==> src/rtl/reg_bank32_pkg.sv <==
// Shared constants and payload types for the general register bank.
// The init constants are also consumed by the testbench and the boot-code linker script.
package reg_bank32_pkg;

  localparam int unsigned NREG = 32;
  localparam int unsigned XLEN = 32;
  localparam int unsigned AW   = 5;

  localparam logic [AW-1:0] REG_ZERO = 5'd0;
  localparam logic [AW-1:0] REG_GP   = 5'd28;
  localparam logic [AW-1:0] REG_SP   = 5'd29;

  localparam logic [XLEN-1:0] SP_INIT_DEFAULT = 32'h0000_2ffc;
  localparam logic [XLEN-1:0] GP_INIT_DEFAULT = 32'h0000_1800;

  // Write-back payload as seen by the bank
  typedef struct packed {
    logic [AW-1:0]   wa;
    logic [XLEN-1:0] wd;
  } wb_req_t;

  // Reset image for one register index
  function automatic logic [XLEN-1:0] reset_value(input int idx,
                                                  input logic [XLEN-1:0] gp,
                                                  input logic [XLEN-1:0] sp);
    logic [XLEN-1:0] v;
    v = '0;
    if (idx == int'(REG_GP)) v = gp;
    if (idx == int'(REG_SP)) v = sp;
    return v;
  endfunction

endpackage

==> src/rtl/reg_bank32_decoder5_32.sv <==
// 5-bit address plus enable to a 32-bit one-hot strobe; also reused for data-memory bank select.
module decoder5_32 (
  input  logic        i_en,
  input  logic [4:0]  i_addr,
  output logic [31:0] o_onehot_c
);

  always_comb begin
    o_onehot_c = '0;
    if (i_en) o_onehot_c[i_addr] = 1'b1;
  end

endmodule

==> src/rtl/reg_bank32.sv <==
// Storage half of the CPU register file: 32 x 32-bit registers, one write per clock,
// exposed as a flat image so downstream read muxes stay purely combinational.
module reg_bank32
  import reg_bank32_pkg::*;
#(
  parameter logic [31:0] SP_INIT  = SP_INIT_DEFAULT,
  parameter logic [31:0] GP_INIT  = GP_INIT_DEFAULT,
  parameter bit          ZERO_REG = 1'b1
) (
  input  logic                 clk,
  input  logic                 clr,
  input  logic                 we,
  input  logic [AW-1:0]        wa,
  input  logic [XLEN-1:0]      wd,
  output logic [NREG*XLEN-1:0] D,
  output logic [15:0]          wr_cnt,
  output logic [AW-1:0]        last_wa,
  output logic [XLEN-1:0]      last_wd
);

  logic          w_commit;
  logic [31:0]   w_strobe;
  wb_req_t       w_req;
  wb_req_t       r_last;
  logic [15:0]   r_wr_cnt;

  // A write to r0 is dropped entirely when r0 is hardwired, including the debug trackers
  assign w_commit = we & (~ZERO_REG | (wa != REG_ZERO));
  assign w_req    = '{wa: wa, wd: wd};

  decoder5_32 u_dec (
    .i_en       (w_commit),
    .i_addr     (wa),
    .o_onehot_c (w_strobe)
  );

  for (genvar gi = 0; gi < NREG; gi++) begin : g_reg
    if ((gi == 0) && ZERO_REG) begin : g_zero
      logic w_unused_strobe;
      assign w_unused_strobe      = w_strobe[gi];
      assign D[gi*XLEN +: XLEN]   = '0;
    end else begin : g_flop
      localparam logic [XLEN-1:0] RST_VAL = reset_value(gi, GP_INIT, SP_INIT);
      logic [XLEN-1:0] r_q;

      always_ff @(posedge clk or posedge clr) begin
        if (clr)               r_q <= RST_VAL;
        else if (w_strobe[gi]) r_q <= wd;
      end

      assign D[gi*XLEN +: XLEN] = r_q;
    end
  end

  // Commit counter wraps silently; last-write tracker for debug
  always_ff @(posedge clk or posedge clr) begin
    if (clr) begin
      r_wr_cnt <= '0;
      r_last   <= '0;
    end else if (w_commit) begin
      r_wr_cnt <= r_wr_cnt + 16'd1;
      r_last   <= w_req;
    end
  end

  assign wr_cnt  = r_wr_cnt;
  assign last_wa = r_last.wa;
  assign last_wd = r_last.wd;

endmodule
==> config.mk <==
export PLATFORM = ihp-sg13g2
export DESIGN_NAME = reg_bank32
export DESIGN_NICKNAME = d
export VERILOG_FILES = /design/src/rtl/reg_bank32_pkg.sv /design/src/rtl/reg_bank32_decoder5_32.sv /design/src/rtl/reg_bank32.sv
export SDC_FILE = /design/constraint.sdc
export NUM_CORES = 2
export LEC_CHECK = 0
export CAP_MARGIN = 5
export CELL_PAD_IN_SITES_DETAIL_PLACEMENT = 1
export CELL_PAD_IN_SITES_GLOBAL_PLACEMENT = 2
export CORE_MARGIN = 20
export CORE_UTILIZATION = 46
export CTS_BUF_LIST = sg13g2_buf_8
export CTS_CLUSTER_SIZE = 6
export DETAILED_ROUTE_END_ITERATION = 6
export DONT_BUFFER_PORTS = 1
export GPL_ROUTABILITY_DRIVEN = 0
export MAX_ROUTING_LAYER = Metal4
export PLACE_DENSITY = 0.86
export SETUP_SLACK_MARGIN = 0.05
export SLEW_MARGIN = 20
export SYNTH_ARGS = -nofsm -noshare
export SYNTH_HDL_FRONTEND = slang
export SYNTH_SLANG_ARGS = --single-unit
==> constraint.sdc <==
create_clock -name clk -period 26.7 [get_ports clk]
set_clock_uncertainty 0.1 [all_clocks]
set_input_delay 1.335 -clock clk [delete_from_list [all_inputs] [get_ports clk]]
set_output_delay 1.335 -clock clk [all_outputs]
set_load 0.005 [all_outputs]
# Word-level counts from Yosys, hierarchy flattened
# Index checks and enable logic that the tools add are counted.
# W data, S select, Z words.
dict set report word_totals {
  mem_bits_rw 0
  register_bits 1045
  memories 0
  wordCells 43
  latch_bits 0
  input_bits 40
  mem_bits_ro 0
}
dict set report op_classes {
  n_lt_le_gt_ge 2
  multipliers 0
  shift 0
  n_eq_ne 0
  bitwise 1
  muxes 3
  reduce_logical 2
  add_sub_neg 1
  div 0
}
# operator n
set ops {}
lappend ops {{$mux W32} 1}
lappend ops {{$add A16 B1 Y16 const B} 1}
lappend ops {{$lt A5 B6 Y1 const B} 1}
lappend ops {{$demux W1 S5} 1}
lappend ops {{$ge A5 B1 Y1 const B} 1}
lappend ops {{$reduce_bool A5 Y1} 1}
lappend ops {{$and A1 B1 Y1} 1}
lappend ops {{$logic_and A1 B1 Y1} 1}
lappend ops {{$mux W1} 1}

# Depth between registers and ports, before layout
dict set report logic_depth {
  word_depth 5
  depth_mapped 8
}

# Modules after synthesis
# Synthesis repeated with hierarchy kept, for this count alone.
dict set report unflattened {
  hier_cells 2507
  area_unflattened_um2 73570.3
}
# mod seq_area_each_um2 cells_per_inst n_inst area_each_um2
set modules_own_cells {}
lappend modules_own_cells {reg_bank32 51193.3 2460 1 73036.8}
lappend modules_own_cells {decoder5_32 0.0 47 1 533.4}

# Worst setup path after synthesis
# Ideal clock, no wire load.
dict set report synth_path {
  path_kind {input-to-reg}
  start {input port wa[3]}
  end {register g_reg[11].g_flop.r_q[0]}
  cell_stages 8
  t_required_ns 26.478
  path_slack_ns 24.339
  arrival_ns 2.139
  n_path_buf 4
  path_cell_list {buf_8 -> nor2b_2 -> and2_2 -> buf_8 -> and3_2 -> buf_16 -> buf_16 -> mux2_1}
}
dict set report synth_between {
  elab_chain_cells 5
  word_cells_on_any_way 8
  cone_classes {order compare (2); mux (3); bitwise (1); reduce/logical (2)}
}
# element line_no
set synth_lines {}
lappend synth_lines {{start: declaration} reg_bank32.sv:13} ;# input logic [AW-1:0] wa,
lappend synth_lines {{$lt A5 B6 Y1 (implied by the code) / $ge A5 B1 Y1 (equally long branches)} reg_bank32_decoder5_32.sv:10} ;# if (i_en) o_onehot_c[i_addr] = 1'b1;
lappend synth_lines {{$logic_and A1 B1 Y1 (implied by the code)} reg_bank32_decoder5_32.sv:10}
lappend synth_lines {{$mux W1 (implied by the code)} reg_bank32_decoder5_32.sv:10}
lappend synth_lines {{$demux W1 S5} reg_bank32_decoder5_32.sv:10}
lappend synth_lines {{$mux W32 *} reg_bank32_decoder5_32.sv:10}
lappend synth_lines {{end signal: assignment} reg_bank32.sv:48} ;# else if (w_strobe[gi]) r_q <= wd;
lappend synth_lines {{end: declaration} reg_bank32.sv:44} ;# logic [XLEN-1:0] r_q;
# Mark *: on every way between the ends. The rest lies on a longest branch, timed or not.
# A chain may end at the register's enable or synchronous reset.

==> out/metrics.yaml <==
yosys:
  ys.flop_type: "dfrbpq_1"
  synth-seq-cells: 1045
  netlist_instances: 2512
  yosys_warnings: 1
  synth_top_area_share_pct: 67.2
  synthTopCellsByCount: "1045 x dfrbpq_1, 1012 x mux2_1, 162 x buf_1"
  synth_cell_types: 34
  avgSynthCellArea_um2: 30.3
  syn-cell-area_mm2: 0.0761
  post-synth-top-count-cell: "dfrbpq_1"
  seq_area_frac_synth_pct: 67.2
  synth_area_leader_cell: "dfrbpq_1"
  synthTopCellsByArea: "dfrbpq_1 67%, mux2_1 24%, buf_8 2.6%, buf_16 2.1%, buf_1 1.5%"
floorplanning:
  io_pins: 1117
  start_util_pct: 46.7
  core.rowCount: 106
  fp.dieArea_mm2: 0.200
  die_y_um: 447
  taps: 0
  core-area_mm2: 0.163
  die_w_um: 447
routing:
  firstDrtPassIters: 4
  metal2_length_um: 104000
  drt_iter0_markers: 1422
  routed_wl_um: 203000
  wire_per_inst_um: 72.7
  vias: 22603
  ant_nets: 0
  metal3_length_um: 93800
  wl_metal4_um: 4510
  via_per_inst: 8.12
  drc: 0
  top_layer: "Metal4"
setup_path:
  critPathArrivalTime_ns: 3.94
  cpLargestDelayFamily: "buffers and inverters"
  critical_path_buf_inv_count: 12
  slowest_delay_ns: 0.26
  cp_common_cell: "buf_1"
  path_cells: "inv_1 > buf_1 > buf_1 > buf_1 > buf_1 > buf_1 > buf_1 > buf_1 > buf_1 > buf_1 > buf_1 > buf_1"
  crit_required_ns: 26.89
  worst_setup_path_end_kind: "asynchronous set/reset pin"
  cp_slowest_cell: "buf_1"
  worstSetupPathType: "input port to asynchronous set/reset pin"
  crit_fanout: 8
  setup.worst_path.start_class: "input port"
layout:
  syn_to_final_growth_pct: 3.92
  register_area_mm2: 0.0512
  fillerInstances: 9032
  drive_gt1_share_pct: 9.98
  layout.nets: 2808
  post_layout_nonfiller_instances: 2785
  multi_input_area_mm2: 0.0197
  antennaDiodeCount: 0
clocking:
  insertion_delay_ns: 0.48
  clockBufferDepth: 4
  clk_pin_slew_worst_paths_ns: 0.03
  cts_setup_buffers: 0
  ctsHtreeMaxLevel: 5
  cts.sinks: 1045
  postCtsHoldBufs: 0
  root_buffer: "buf_8"
  cts_made_buffers: 224
  cts_tree: "done"
  post_cts_resized: 0
power_and_ir_drop:
  max-vdd-ir-drop_mv: 0.553
  p_leak_nw: 5630
  power.density_mw_per_mm2: 51.2
timing:
  fmax_ghz: 0.267
  drv_fanout: 1
  tightest_slew_ns: 0.637
  fin_tns_setup_ns: 0
  finalWorstSetupSlack_ns: 22.95
  hold_violations: 0
  setup_viol: 0
  finalCriticalPeriod_ns: 3.75
  slew_violations: 0
  rsz0062_at_grt: "no"
  slew_headroom_pct: 74.6
  holdWs_ns: 0.187
  fin_crit_sh_pct: 14.0
global_routing:
  grt_pass1_vias: 23696
  antenna_found_initial: 0
  grtUsageTotal_pct: 17.6
  gr-total-overflow: 0
  grt_max_degree: 33
  grt_pass1_wl_um: 272000
place:
  dp_hpwl_um: 153000
  numPortBuffers: 0
  pre_cts_slack_ns: 22.50
  place_inst: 2542
job:
  maxCapViolCount: 0
outcome:
  outcome: "finished with violations"
  violations: "fanout limit"
min_path:
  hp-class: "register to register"
through the flow:
stage / util [%] / instance area, µm² / total power [mW]
after floorplan: - / 76400 / 2.96
after global placement: 45.1 / 73500 / 2.95
after detailed placement: 45.1 / 73500 / 2.97
after CTS: 48.6 / 79100 / 4.04
after global routing: 48.6 / 79100 / 4.14
final: 48.6 / 79100 / 4.05
worst reg2reg max path: stages (launching register included):
cell      delay [ns]
dfrbpq_1        0.28
and4_1          0.22
nand3_1         0.32
nor4_2          0.22
xor2_1          0.15
cell usage in the layout (no fill, tap or decap), drive strengths merged:
master	n
nor2b	6
xor2	5
a21oi	1
mux2	1013
tielo	32
xnor2	11
nand2	33
a21o	1
or2	3
and2	4
nand4	4
nand3	7
nor3	5
nand2b	5
inv	24
buf	547
o21ai	14
nor2	16
dfrbpq	1045
a22oi	2
nor4	5
and3	1
and4	1
cells by family (layout without fill, tap and decap cells):
family	after synthesis	count (layout)	share of synthesized area, %
compound gates	18	18	0.226
xor+xnor	16	16	0.305
buf+inv	329	571	6.89
flops	1045	1045	67.2
mux	1013	1013	24.1
other cells	1	32	0.00953
simple gates	90	90	1.20
flip-flops by register name, summed over array words and instances, names as in the netlist:
register / flops
g.g_flop.r_q: 992
last_wd: 32
last_wa: 5
wr_cnt: 16
layout make-up:
| class | instances | share of cell area (%) |
|---|---|---|
| clock buffers | 239 | 7.12 |
| multi-input cells | 1137 | 24.9 |
| inverters | 20 | 0.140 |
| repair buffers | 308 | 2.82 |
| clock inverters | 4 | 0.0298 |
| flip-flops and latches | 1045 | 64.7 |
| tie cells | 32 | 0.293 |
final timing paths:
kind                       cells past startpoint                                    to                                 start  slack, ns
min                                            2  g_reg[28].g_flop.r_q[12]$_DFFE_PP1P_  g_reg[28].g_flop.r_q[12]$_DFFE_PP1P_       0.19
max                                           12  g_reg[18].g_flop.r_q[17]$_DFFE_PP0P_                                   clr      22.95
max reg2reg                                    4                wr_cnt[11]$_DFFE_PP0P_                 wr_cnt[1]$_DFFE_PP0P_      25.27
max in group clk                               7  g_reg[14].g_flop.r_q[15]$_DFFE_PP0P_                                 wa[3]      23.75
min reg2reg                                    2  g_reg[28].g_flop.r_q[12]$_DFFE_PP1P_  g_reg[28].g_flop.r_q[12]$_DFFE_PP1P_       0.19
min in group asynchronous                      1   g_reg[19].g_flop.r_q[1]$_DFFE_PP0P_                                   clr       1.04
report_power, final:
group / internal [mW] / switching, mW
Clock: 0.657 / 0.434
Combinational: 0.138 / 0.0736
Sequential: 2.51 / 0.237
Total: 3.30 / 0.745
per-layer routing:
layer	vias up	track usage, %
Metal1	9988	-
Metal2	12180	30.2
Metal3	435	21.2
Metal4	0	0.477
Metal5	-	-
No activity file was read; power rests on OpenSTA's default activity.
